<file path="config.mk">
export PLATFORM = ihp-sg13g2
export DESIGN_NAME = motor_step_sequencer
export DESIGN_NICKNAME = d
export VERILOG_FILES = /design/src/rtl/motor_step_sequencer.sv
export SDC_FILE = /design/constraint.sdc
export NUM_CORES = 1
export LEC_CHECK = 0
export BUFFER_PORTS_ARGS = -buffer_cell sg13g2_buf_4
export CAP_MARGIN = 20
export CORE_MARGIN = 24
export CORE_UTILIZATION = 50
export DETAILED_ROUTE_END_ITERATION = 7
export PLACE_DENSITY = 0.7
export SLEW_MARGIN = 20
export SYNTH_ARGS = -nofsm -noshare
export SYNTH_HDL_FRONTEND = slang
export SYNTH_SLANG_ARGS = --single-unit
</file>
<file path="constraint.sdc">
create_clock -name clkI -period 2.1 [get_ports clkI]
set_input_delay 0.21 -clock clkI [delete_from_list [all_inputs] [get_ports clkI]]
set_output_delay 0.21 -clock clkI [all_outputs]
set_load 0.005 [all_outputs]
</file>
<file path="src/rtl/motor_step_sequencer.sv">
// Six-step trapezoidal commutation: align, open-loop ramp, run; dead-time on every gate pattern change.
// Registered outputs, one-cycle latency from inputs; fault clears gates immediately with no dead window.
module motor_step_sequencer #(
  parameter int START_DIV   = 20,
  parameter int RUN_DIV     = 4,
  parameter int ALIGN_TICKS = 50,
  parameter int DEAD_CYC    = 8,
  parameter int DIV_W       = 8
) (
  input  logic       clkI,
  input  logic       nRstI,
  input  logic       startI,
  input  logic       stopI,
  input  logic       dirI,
  input  logic       faultI,
  input  logic       tickI,
  output logic       workingO,
  output logic [2:0] phaseHiO,
  output logic [2:0] phaseLoO,
  output logic [2:0] stepO,
  output logic [2:0] stateO
);

  localparam logic [2:0] S_IDLE  = 3'd0;
  localparam logic [2:0] S_ALIGN = 3'd1;
  localparam logic [2:0] S_RAMP  = 3'd2;
  localparam logic [2:0] S_RUN   = 3'd3;
  localparam logic [2:0] S_STOP  = 3'd4;
  localparam logic [2:0] S_FAULT = 3'd5;

  localparam int DW = $clog2(DEAD_CYC + 1);
  localparam logic [DW-1:0]    DEAD_LD  = DW'(DEAD_CYC);
  localparam logic [DW-1:0]    DEAD_ONE = DW'(1);
  localparam logic [DIV_W-1:0] DIV_ONE  = DIV_W'(1);
  localparam logic [DIV_W-1:0] DIV_START = DIV_W'(START_DIV);
  localparam logic [DIV_W-1:0] DIV_RUN   = DIV_W'(RUN_DIV);
  localparam logic [DIV_W-1:0] DIV_ALIGN = DIV_W'(ALIGN_TICKS);

  logic [DIV_W-1:0] tick_cnt;
  logic [DIV_W-1:0] cur_div;
  logic [DW-1:0]    dead_cnt;
  logic             dir_lat;

  logic [DIV_W-1:0] tick_lim;
  logic [DIV_W-1:0] lim_m1;
  logic [DIV_W-1:0] div_dec;
  logic [2:0]       step_nxt;
  logic             active;
  logic             adv;

  // Step -> {hi, lo}; each entry drives exactly one high and one different low leg.
  function automatic logic [5:0] gate_pat(input logic [2:0] s);
    case (s)
      3'd0:    gate_pat = {3'b001, 3'b010};
      3'd1:    gate_pat = {3'b001, 3'b100};
      3'd2:    gate_pat = {3'b010, 3'b100};
      3'd3:    gate_pat = {3'b010, 3'b001};
      3'd4:    gate_pat = {3'b100, 3'b001};
      3'd5:    gate_pat = {3'b100, 3'b010};
      default: gate_pat = 6'b000000;
    endcase
  endfunction

  assign active   = (stateO == S_ALIGN) || (stateO == S_RAMP) || (stateO == S_RUN);
  assign tick_lim = (stateO == S_ALIGN) ? DIV_ALIGN : cur_div;
  assign lim_m1   = tick_lim - DIV_ONE;
  assign div_dec  = cur_div - DIV_ONE;
  assign adv      = active && tickI && (tick_cnt == lim_m1);

  always_comb begin
    step_nxt = stepO;
    if (dir_lat) step_nxt = (stepO == 3'd5) ? 3'd0 : stepO + 3'd1;
    else         step_nxt = (stepO == 3'd0) ? 3'd5 : stepO - 3'd1;
  end

  always_ff @(posedge clkI or negedge nRstI) begin
    if (!nRstI) begin
      stateO   <= S_IDLE;
      stepO    <= 3'd0;
      phaseHiO <= 3'b000;
      phaseLoO <= 3'b000;
      workingO <= 1'b0;
      tick_cnt <= '0;
      cur_div  <= DIV_START;
      dead_cnt <= '0;
      dir_lat  <= 1'b0;
    end else if (faultI) begin
      stateO   <= S_FAULT;
      phaseHiO <= 3'b000;
      phaseLoO <= 3'b000;
      workingO <= 1'b0;
      dead_cnt <= '0;
    end else begin
      case (stateO)
        S_IDLE: begin
          if (startI && !stopI) begin
            stateO   <= S_ALIGN;
            dir_lat  <= dirI;
            stepO    <= 3'd0;
            cur_div  <= DIV_START;
            tick_cnt <= '0;
            phaseHiO <= 3'b000;
            phaseLoO <= 3'b000;
            dead_cnt <= DEAD_LD;
            workingO <= 1'b1;
          end
        end
        S_FAULT: begin
          if (stopI) stateO <= S_IDLE;
        end
        S_STOP: begin
          if (dead_cnt <= DEAD_ONE) begin
            stateO   <= S_IDLE;
            dead_cnt <= '0;
          end else begin
            dead_cnt <= dead_cnt - DEAD_ONE;
          end
        end
        S_ALIGN, S_RAMP, S_RUN: begin
          if (stopI) begin
            stateO   <= S_STOP;
            phaseHiO <= 3'b000;
            phaseLoO <= 3'b000;
            workingO <= 1'b0;
            dead_cnt <= DEAD_LD;
          end else if (adv) begin
            // A fresh advance restarts the dead window even if one is still running.
            tick_cnt <= '0;
            stepO    <= step_nxt;
            phaseHiO <= 3'b000;
            phaseLoO <= 3'b000;
            dead_cnt <= DEAD_LD;
            if (stateO == S_ALIGN) begin
              stateO <= S_RAMP;
            end else if (stateO == S_RAMP) begin
              if (cur_div == DIV_RUN) begin
                stateO <= S_RUN;
              end else begin
                cur_div <= div_dec;
                if (div_dec == DIV_RUN) stateO <= S_RUN;
              end
            end
          end else begin
            if (tickI) tick_cnt <= tick_cnt + DIV_ONE;
            if (dead_cnt == DEAD_ONE) begin
              {phaseHiO, phaseLoO} <= gate_pat(stepO);
              dead_cnt <= '0;
            end else if (dead_cnt != '0) begin
              dead_cnt <= dead_cnt - DEAD_ONE;
            end
          end
        end
        default: begin
          stateO   <= S_IDLE;
          phaseHiO <= 3'b000;
          phaseLoO <= 3'b000;
          workingO <= 1'b0;
          dead_cnt <= '0;
        end
      endcase
    end
  end

endmodule

</file>
; Word level (Yosys, flattened, before mapping)
; Index checks and enable logic that the tools add are counted.
[word_totals]
register_bits = 34
in_bits = 7
out_inout_bits = 13
[op_classes]
addsub = 6
n_lt_le_gt_ge = 1
n_eq_ne = 32
n_mux = 54
bitwise = 1
n_reduce_logical = 20
[op_table]
columns = cell, n
row1 = two-way mux 8 bit, 11
row2 = two-way mux 3 bit, 24
row3 = case mux 6 bit (6 select lines), 1
row4 = case mux 8 bit (2 select lines), 2
row5 = two-way mux 4 bit, 7
row6 = case mux 3 bit (3 select lines), 2
row7 = equality test 8 x 3 -> 1 bit (second input constant), 2
row8 = case mux 4 bit (4 select lines), 1
row9 = subtractor 8 x 1 -> 8 bit (second input constant), 2
row10 = != test 3 bit (second input constant), 5
row11 = != test 2 bit (second input constant), 7
row12 = equality test 3 x 2 -> 1 bit (second input constant), 4
row13 = equality test 3 bit (second input constant), 4
row14 = != test 6 bit (second input constant), 2
row15 = case mux 3 bit (4 select lines), 1
row16 = AND reduction 3 bit, 4
row17 = != test 5 bit (second input constant), 2
row18 = AND reduction 5 bit, 2
row19 = adder 8 x 1 -> 8 bit (second input constant), 1
row20 = equality test 8 bit, 1
row21 = AND reduction 8 bit, 1
row22 = equality test 3 x 1 -> 1 bit (second input constant), 2
row23 = zero test 3 bit, 2
row24 = case mux 3 bit (2 select lines), 1
row25 = other kinds (18), 23

; Depth between registers and ports, before layout
; Gate-level depths: netlist (run 1).
[logic_depth]
word_depth = 10
mapped_depth = 12
mapped_depth_nobuf = 9

; Worst setup path before layout (run 1)
; Ideal clock, no wire load.
[synth_timing]
path_kind = reg2reg
startpoint = register cur_div[3]
endpoint = register stateO[1]
setup_ns = 0.122
arrival_ns = 1.561
slack_ns = 0.417
stages_incl_launch_ff = 10
path_buffers = 1
path_cell_list = dfrbpq_1 -> nand2b_1 -> nor4_2 -> mux2_2 -> xnor2_1 -> and4_1 -> nand3_1 -> buf_8 -> a221oi_1 -> mux2_1
[synth_via]
elab_chain_len = 8
word_cells_on_any_way = 17
classes_between = add/sub: 2 / eq/ne: 5 / mux: 8 / reduce/logical: 2
[synth_lines]
columns = element, line
row1 = start: declaration, 40  ; logic [DIV_W-1:0] cur_div;
row2 = start signal: assignment, 139  ; cur_div <= div_dec;
row3 = "parallel branches: the longest is 8 deep, another holds subtractor 8 x 1 -> 8 bit", --
row4 = end signal: assignment, 88  ; stateO <= S_FAULT;
row5 = end signal: assignment, 97  ; stateO <= S_ALIGN;
row6 = end signal: assignment, 121  ; stateO <= S_STOP;
row7 = end: declaration, 21  ; output logic [2:0] stateO
; Parallel ways; which one is timed is not known. The select of a mux whose other input is x is not followed.
; A chain may end at the register's enable or synchronous reset.

; Worst setup path in the final report (run 1)
; Same ends and word-level chain as after synthesis.

==> results of run 1 <==
cell families after synthesis:
group / Yosys count / synth area share (%)
and+or+nand+nor: 125 / 28.9
xor gates and xnor gates: 17 / 6.11
buffers and inverters: 28 / 6.15
muxes: 6 / 2.74
DFF: 34 / 41.2
AOI/OAI and AO/OA: 58 / 14.9
metal layers:
metal | global-route usage (%) | wire length (microns) | vias up
Metal1 | - | - | 1054
Metal3 | 8.80 | 3330 | 34
Metal5 | 0 | 14 | -
Metal4 | 0 | 141 | 2
Metal2 | 14.0 | 3870 | 906
worst max-delay path, cell delays in order (launching register included):
cell and delay (ns):
dfrbpq_1 0.24, nand2b_1 0.16, nor4_2 0.22, mux2_2 0.22, xnor2_1 0.08, and4_1 0.17
nand3_1 0.13, buf_2 0.15, a221oi_1 0.27, mux2_1 0.21
state kept, by name, summed over array words and instances (netlist names):
signal	cells
stepO	3
phaseLoO	3
phaseHiO	3
tick_cnt	8
dir_lat	1
cur_div	8
dead_cnt	4
stateO	3
workingO	1
what timing repair did:
| action | 4_1_cts | 5_1_grt |
|---|---|---|
| setup buffers | 0 | 3 |
| resized for setup | 0 | 2 |
| setup endpoints to repair | 0 | 10 |
final timing paths:
path | start | to | slack, ns | cells past startpoint
worst min-delay path | dirI | dir_lat | 0.18 | 2
max in group asynchronous | nRstI | stateO[0] | 1.37 | 3
worst max-delay path | cur_div[3] | stateO[1] | 0.13 | 9
worst min register to register | phaseHiO[1] | phaseHiO[1] | 0.31 | 1
worst max register to register | cur_div[3] | stateO[1] | 0.13 | 9
min in group asynchronous | nRstI | tick_cnt[5] | 0.19 | 1
where the power goes:
part / switching [mW] / internal (mW)
clock network: 0.160 / 0.165
logic: 0.404 / 0.315
registers: 0.0976 / 1.05
total: 0.662 / 1.54
through the flow:
step                      hold slack, ns  setup TNS (ns)  power, mW
final                              0.177               0       2.20
after CTS                          0.169               0       2.20
after global placement             0.302               0       1.86
after global routing               0.157        -0.00275       2.35
after detailed placement           0.304               0       1.87
after floorplan                    0.289               0       1.69
final cells by class:
class / instances / area, sq um
sequential: 34 / 1670
clock buffer: 9 / 131
fill: 460 / 3300
clock inverter: 6 / 32.7
multi-input combinational: 206 / 2130
inverter: 17 / 94.3
timing repair buffer: 43 / 452
cell usage in the layout (no fill, tap or decap), types with 5 or more instances in the layout:
cell type / count
nand2b_1: 11
nand2_1: 18
or2_1: 6
dfrbpq_1: 34
a21oi_1: 19
a21o_1: 12
nor4_1: 13
mux2_1: 5
inv_1: 22
o21ai_1: 20
nand3_1: 11
xnor2_1: 9
nor3_1: 11
xor2_1: 8
buf_1: 23
buf_4: 28
nor2_1: 25
nor2b_1: 6
==> impl_metrics.toml, run 1 <==
[place]
dp.cells = 297
dp_hpwl_mm = 5.58
post-place-ws_ns = 0.0809
post_dp_cell_area_sq_um = 4310
gp_congestion = 0.503
port_buffers = 19

[timing]
slew-limit-headroom_pct = 87.0
fmax_mhz = 507
finalCriticalPeriod_ns = 1.97
finalSetupViolations = 0
drv_fanout = 0
post-route-period-util_pct = 93.8
hold_viol_final = 0
finClkSkew_ns = 0.00530
slew_viol_final = 0
setup_ws_ns = 0.129
worstMarginPinSlew_ns = 0.325

[route]
drt-total-wl_mm = 7.35
drc_errors = 0
firstDrtPassIters = 5
route.detailed.wl_per_inst_microns = 23.3
vias = 1996
viasPerCell = 6.34
antenna_left = 0
drtIter0Drc = 118

[min_path]
worstHoldPathType = "in2reg"

[clock_tree]
ctsRootBufferMaster = "buf_4"
cts_tree = "done"
clk_pin_slew_ns = 0.04
clock_latency_ns = 0.22
clock_sinks = 34
htreeDepth = 3
hold_buffers = 0
cts_buffers = 9
cts_buffer_depth = 2

[logic_synthesis]
yosysTopAreaCellShare_pct = 41.2
avgSynthCellArea_sq_um = 15.1
synth.most_common_cell = "dfrbpq_1"
synth.top_cells.by_count = "dfrbpq_1 (34), nor2_1 (25), o21ai_1 (20)"
synth_flop_cell = "dfrbpq_1"
synthCells = 268
synth_area_leader_cell = "dfrbpq_1"
synth.area.top_cells = "dfrbpq_1 (41%), nor2_1 (4.5%), o21ai_1 (4.5%), a21oi_1 (4.3%), a21o_1 (3.8%)"
syn_area_sq_um = 4040
ys_seq_area_share_pct = 41.2
ys_warn_count = 1
synth_seq_cells = 34
synth_nets = 275
ys_types = 36

[critical_path]
path_max_fanout = 7
end_kind = "flop"
arrival_ns = 2.08
cp-start-kind = "flop"
crit_required_ns = 2.21
worstSetupPathType = "reg2reg"

[final_layout]
final_cells = 315
syn_to_final_growth_pct = 11.5
drive_gt1_share_pct = 12.4
fin_nets = 318
fin_util_pct = 57.7
n_antenna_cell = 0
final_area_sq_um = 4500

[global_route]
gr-total-overflow = 0
grtUsageTotal_pct = 5.56
grt_pass1_vias = 2086
antenna_found_initial = 0
grt_max_degree = 9
grt_pass1_wl_mm = 12.4

[status]
outcome = "finished clean"

[floorplanning]
coreArea_sq_um = 7800
n_tap_cell = 0
die_w_microns = 138
initial_core_util_pct = 51.8
fp.dieH_microns = 138
rows = 23
die-area_sq_um = 19000
io_pins = 20

[job]
maxCapViolations = 0

[power_and_ir_drop]
powerDensity_nw_per_um2 = 488
p_leak_nw = 222
peakVddDrop_mv = 7.62
No activity file was read; power rests on OpenSTA's default activity.
==> run 2: changes to the inputs <==
--- a/config.mk
+++ b/config.mk
@@ -7,10 +7,12 @@
 export LEC_CHECK = 0
 export BUFFER_PORTS_ARGS = -buffer_cell sg13g2_buf_4
 export CAP_MARGIN = 20
+export CELL_PAD_IN_SITES_DETAIL_PLACEMENT = 0
+export CELL_PAD_IN_SITES_GLOBAL_PLACEMENT = 2
 export CORE_MARGIN = 24
-export CORE_UTILIZATION = 50
+export CORE_UTILIZATION = 39
 export DETAILED_ROUTE_END_ITERATION = 7
-export PLACE_DENSITY = 0.7
+export PLACE_DENSITY_LB_ADDON = 0.1
 export SLEW_MARGIN = 20
 export SYNTH_ARGS = -nofsm -noshare
 export SYNTH_HDL_FRONTEND = slang
==> impl_metrics.toml, run 2 (synthesis gave the netlist of run 1 again) <==
[route]
vias = 1996
route.detailed.wl_per_inst_microns = 24.5
antenna_left = 0
drt-total-wl_mm = 7.92
drc_errors = 0
drtIter0Drc = 83
viasPerCell = 6.18
firstDrtPassIters = 4

[timing]
fmax_mhz = 521
drv_fanout = 0
finClkSkew_ns = 0.00793
worstMarginPinSlew_ns = 0.297
hold_viol_final = 0
setup_ws_ns = 0.180
tns_ns = 0
rsz0062_at_grt = "false"
finalCriticalPeriod_ns = 1.92
post-route-period-util_pct = 91.4
finalSetupViolations = 0
slew_viol_final = 0
slew-limit-headroom_pct = 88.2

[floorplanning]
n_tap_cell = 0
coreArea_sq_um = 10000
initial_core_util_pct = 40.4
rows = 26
die_w_microns = 150
fp.dieH_microns = 150
die-area_sq_um = 22400
io_pins = 20

[power_and_ir_drop]
clkPwrFrac_pct = 15.3
p_switching_uw = 678
p_int_mw = 1.54
peakVddDrop_mv = 6.26
p_leak_nw = 353
powerDensity_nw_per_um2 = 486
seq_power_share_pct = 51.5
p_comb_share_pct = 33.3
p_sw_share_pct = 30.5

[job]
maxCapViolations = 0

[final_layout]
n_antenna_cell = 0
top_regs = "cur_div: 8 flops, tick_cnt: 8 flops, dead_cnt: 4 flops"
fin_nets = 326
drive_gt1_share_pct = 12.1
final_cell_mix = "dfrbpq_1 (34), buf_1 (30), buf_4 (29)"
layout_commonest_cell = "dfrbpq_1"
syn_to_final_growth_pct = 13.0

[global_route]
grtUsageTotal_pct = 5.26
grt_max_degree = 9
gr-total-overflow = 0
grt_pass1_wl_mm = 13.1
antenna_found_initial = 0
grt_pass1_vias = 2103

[clock_tree]
clock_latency_ns = 0.23
postCtsSetupRepairBufs = 0
cts_resized = 0
cts_tree = "done"
ctsRootBufferMaster = "buf_4"
clock_sinks = 34
cts_buffers = 9
htreeDepth = 3
hold_buffers = 0
cts_buffer_depth = 2
clk_pin_slew_ns = 0.05

[critical_path]
crit_required_ns = 2.21
worstSetupPathType = "reg2reg"
end_kind = "flop"
reg2reg_depth = 11
cp-start-kind = "flop"
r2r_start = "cur_div[1]"
r2r-end = "phaseLoO[1]"
path_max_fanout = 8
reg2reg_slack_ns = 0.18
arrival_ns = 2.03

[min_path]
holdPathStages = 2
holdPathEnd = "dir_lat"
min_from = "dirI"
worstHoldPathType = "in2reg"

[place]
port_buffers = 19
dp_hpwl_mm = 6.14
gp_congestion = 0.473
post-place-ws_ns = 0.112

[status]
outcome = "finished clean"
[run 2: how the worst max path moves through the flow]
stage / startpoint / end / slack, ns / cells after the start
3_3_place_gp: cur_div[3] / phaseLoO[0] / 0.16 / 10
5_1_grt: cur_div[0] / phaseLoO[1] / 0.04 / 12
4_1_cts: cur_div[1] / tick_cnt[7] / 0.09 / 11
6_report: cur_div[1] / phaseLoO[1] / 0.18 / 11
3_5_place_dp: cur_div[0] / tick_cnt[7] / 0.11 / 11
2_1_floorplan: cur_div[3] / stateO[1] / 0.42 / 9
[run 2: layer usage]
metal   GRT usage [%]  routed length [microns]  up-vias
Metal4              0                       71        0
Metal5              0                        0        -
Metal1              -                        -     1075
Metal2           12.8                     4090      907
Metal3           8.69                     3760       14
[run 2: through the flow]
step                hold WS (ns)  total power, mW  utilization, %  instances  area, sq um
CTS                        0.155             2.24            45.4        320         4540
global placement           0.301             1.91            43.7        305         4370
floorplan                  0.289             1.69               -        268         4040
detailed placement         0.301             1.89            43.7        305         4370
finish                     0.169             2.22            45.7        323         4570
global route               0.137             2.38            45.7        323         4570
[run 2: critical path, cell delays in order, from the launching register on]
cell and delay, ns:
dfrbpq_1 0.23, or2_1 0.18, buf_1 0.12, nor4_2 0.17
or4_1 0.15, a21oi_1 0.03, or3_1 0.18, nand3_1 0.06
buf_4 0.13, nand2_2 0.11, o21ai_1 0.28, a21o_1 0.17
[run 2: final cells by class]
| type | count | area [sq um] |
|---|---|---|
| clock buffers | 9 | 131 |
| clock inverters | 6 | 32.7 |
| fillers | 635 | 5430 |
| inverters | 17 | 94.3 |
| multi-input cells | 206 | 2130 |
| flip-flops and latches | 34 | 1670 |
| repair buffers | 51 | 517 |
[run 2: power by group through the flow]
stage                     combinational, mW  sequential [mW]  clock [mW]
after global placement                0.758             1.16           0
final                                 0.739             1.14       0.339
after floorplan                       0.552             1.13           0
after detailed placement              0.738             1.16           0
after global routing                  0.830             1.16       0.385
after CTS                             0.743             1.15       0.355
==> run 3: changes to the inputs <==
--- a/config.mk
+++ b/config.mk
@@ -5,12 +5,13 @@
 export SDC_FILE = /design/constraint.sdc
 export NUM_CORES = 1
 export LEC_CHECK = 0
+export ABC_AREA = 1
 export BUFFER_PORTS_ARGS = -buffer_cell sg13g2_buf_4
 export CAP_MARGIN = 20
 export CELL_PAD_IN_SITES_DETAIL_PLACEMENT = 0
 export CELL_PAD_IN_SITES_GLOBAL_PLACEMENT = 2
 export CORE_MARGIN = 24
-export CORE_UTILIZATION = 39
+export CORE_UTILIZATION = 40
 export DETAILED_ROUTE_END_ITERATION = 7
 export PLACE_DENSITY_LB_ADDON = 0.1
 export SLEW_MARGIN = 20
==> constraint.sdc (replaced) <==
create_clock -name clkI -period 2.25 [get_ports clkI]
set_input_delay 0.225 -clock clkI [delete_from_list [all_inputs] [get_ports clkI]]
set_output_delay 0.225 -clock clkI [all_outputs]
set_load 0.005 [all_outputs]
==> impl_metrics.toml, run 3 <==
[status]
outcome = "finished clean"

[power_and_ir_drop]
clkPwrFrac_pct = 14.8
powerDensity_nw_per_um2 = 481
p_switching_uw = 677
p_leak_nw = 317
peakVddDrop_mv = 5.09
seq_power_share_pct = 52.5
p_int_mw = 1.44
p_comb_share_pct = 32.7
p_sw_share_pct = 32.0

[critical_path]
endpoint = "cur_div[0]"
crit_required_ns = 2.36
reg2reg_depth = 13
r2r_start = "cur_div[0]"
arrival_ns = 2.04
r2r-end = "cur_div[0]"
reg2reg_slack_ns = 0.32
end_kind = "flop"
worstSetupPathType = "reg2reg"
crit_start = "cur_div[0]"
cp-start-kind = "flop"
path_max_fanout = 8

[timing]
rsz0062_at_grt = "false"
setup_ws_ns = 0.319
finalCriticalPeriod_ns = 1.93
tns_ns = 0
slew-limit-headroom_pct = 89.3
worstMarginPinSlew_ns = 0.268
fmax_mhz = 518
slew_viol_final = 0
finalSetupViolations = 0
post-route-period-util_pct = 85.8
drv_fanout = 0
finClkSkew_ns = 0.00659
hold_viol_final = 0

[place]
dp.cells = 333
post-place-ws_ns = 0.299
dp_hpwl_mm = 5.70
gp_congestion = 0.483
port_buffers = 19
post_dp_cell_area_sq_um = 4230

[logic_synthesis]
synth.top_cells.by_count = "nand2_1 (107), dfrbpq_1 (34), inv_1 (33)"
synth.most_common_cell = "nand2_1"
ys_warn_count = 1
ys_types = 26
synth.area.top_cells = "dfrbpq_1 (42%), nand2_1 (20%), nand3_1 (5.3%), inv_1 (4.6%), nor3_1 (4.1%)"
avgSynthCellArea_sq_um = 12.9
synthCells = 307
synth_flop_cell = "dfrbpq_1"
ys_seq_area_share_pct = 42.2
synth_nets = 314
yosysTopAreaCellShare_pct = 42.2
syn_area_sq_um = 3950
synth_area_leader_cell = "dfrbpq_1"
synth_seq_cells = 34

[final_layout]
layout_commonest_cell = "nand2_1"
syn_to_final_growth_pct = 11.4
final_area_sq_um = 4400
drive_gt1_share_pct = 11.5
final_cells = 348
top_regs = "cur_div: 8 flops, tick_cnt: 8 flops, dead_cnt: 4 flops"
multi_input_area_sq_um = 2030
final_cell_mix = "nand2_1 (107), inv_1 (39), dfrbpq_1 (34)"
nFillCells = 615
seqCellArea_sq_um = 1670
fin_nets = 351
n_antenna_cell = 0

[clock_tree]
clock_latency_ns = 0.23
htreeDepth = 3
cts_resized = 0
cts_buffer_depth = 2
cts_buffers = 9
cts_tree = "done"
clk_pin_slew_ns = 0.04
clock_sinks = 34
ctsRootBufferMaster = "buf_4"
hold_buffers = 0
postCtsSetupRepairBufs = 0

[min_path]
worstHoldPathType = "in2async"

[floorplanning]
die-area_sq_um = 21700
rows = 25
n_tap_cell = 0
die_w_microns = 147
coreArea_sq_um = 9340
initial_core_util_pct = 42.2
fp.dieH_microns = 147
io_pins = 20

[route]
vias = 1992
wl_metal4_microns = 134
wl_metal2_mm = 3.69
viasPerCell = 5.72
antenna_left = 0
drtIter0Drc = 129
drt-total-wl_mm = 7.38
dr_wl_metal3_mm = 3.56
drc_errors = 0
firstDrtPassIters = 4
route.detailed.wl_per_inst_microns = 21.2

[global_route]
grt_max_degree = 9
gr-total-overflow = 0
grt_pass1_vias = 2088
antenna_found_initial = 0
grt_pass1_wl_mm = 12.3
grtUsageTotal_pct = 5.08

[job]
maxCapViolations = 0
run 3: cell types whose count changed after synthesis, moves of 7 or more:
cell,change
a21o_1,-11
inv_1,+17
nand2_1,+89
nand2b_1,-10
nand3_1,+12
nor3_1,+7
nor4_1,-12
o21ai_1,-7
or2_1,-7
run 3: worst min path at each step:
stage	endpoint	slack, ns
2_1_floorplan	cur_div[3]	0.28
3_3_place_gp	phaseHiO[0]	0.28
3_5_place_dp	phaseLoO[1]	0.29
4_1_cts	dir_lat	0.17
5_1_grt	dir_lat	0.15
6_report	tick_cnt[2]	0.19
run 3: power groups by stage:
stage	Sequential (mW)	Combinational, mW	Clock (mW)
final	1.11	0.692	0.313
after global routing	1.13	0.793	0.362
after CTS	1.11	0.700	0.326
after detailed placement	1.12	0.695	0
after global placement	1.12	0.708	0
after floorplan	1.09	0.524	0
run 3: cell type report:
type / count / share of cell area [%]
sequential: 34 / 37.9
clock buffer: 9 / 2.97
clock inverter: 6 / 0.743
multi-input combinational: 236 / 46.2
inverter: 33 / 4.09
timing repair buffer: 30 / 8.09
run 3: through the flow:
step	util (%)	hold slack, ns	power [mW]
after floorplan	-	0.276	1.61
after global placement	45.3	0.285	1.83
after detailed placement	45.3	0.288	1.82
after CTS	47.0	0.171	2.14
after global routing	47.0	0.147	2.29
final	47.0	0.186	2.11
run 3: cells by family after synthesis:
| logic type | Yosys count | synth area share, % |
|---|---|---|
| AND/OR/NAND/NOR | 190 | 38.6 |
| XOR/XNOR | 12 | 4.41 |
| flip-flops | 34 | 42.2 |
| multiplexers | 1 | 0.460 |
| buffers and inverters | 37 | 6.30 |
| AO/OA/AOI/OAI | 33 | 8.00 |
run 3: worst max-delay path, cell delays in order, from the launching register on:
cell and delay [ns]:
dfrbpq_1 0.24, nor2_2 0.15, nand3_1 0.22, nand2_1 0.09
nand2_1 0.15, nand3_1 0.07, nand3_1 0.08, nor2_1 0.08
nand3_1 0.26, nand2_2 0.07, nand2_2 0.10, nor2b_2 0.18
nand2_1 0.08, nand2_1 0.05
run 3: per-layer routing:
metal	track usage, %	part of all wire (%)
Metal2	11.9	50
Metal3	8.75	48
Metal4	0	1.8
Metal5	0	0
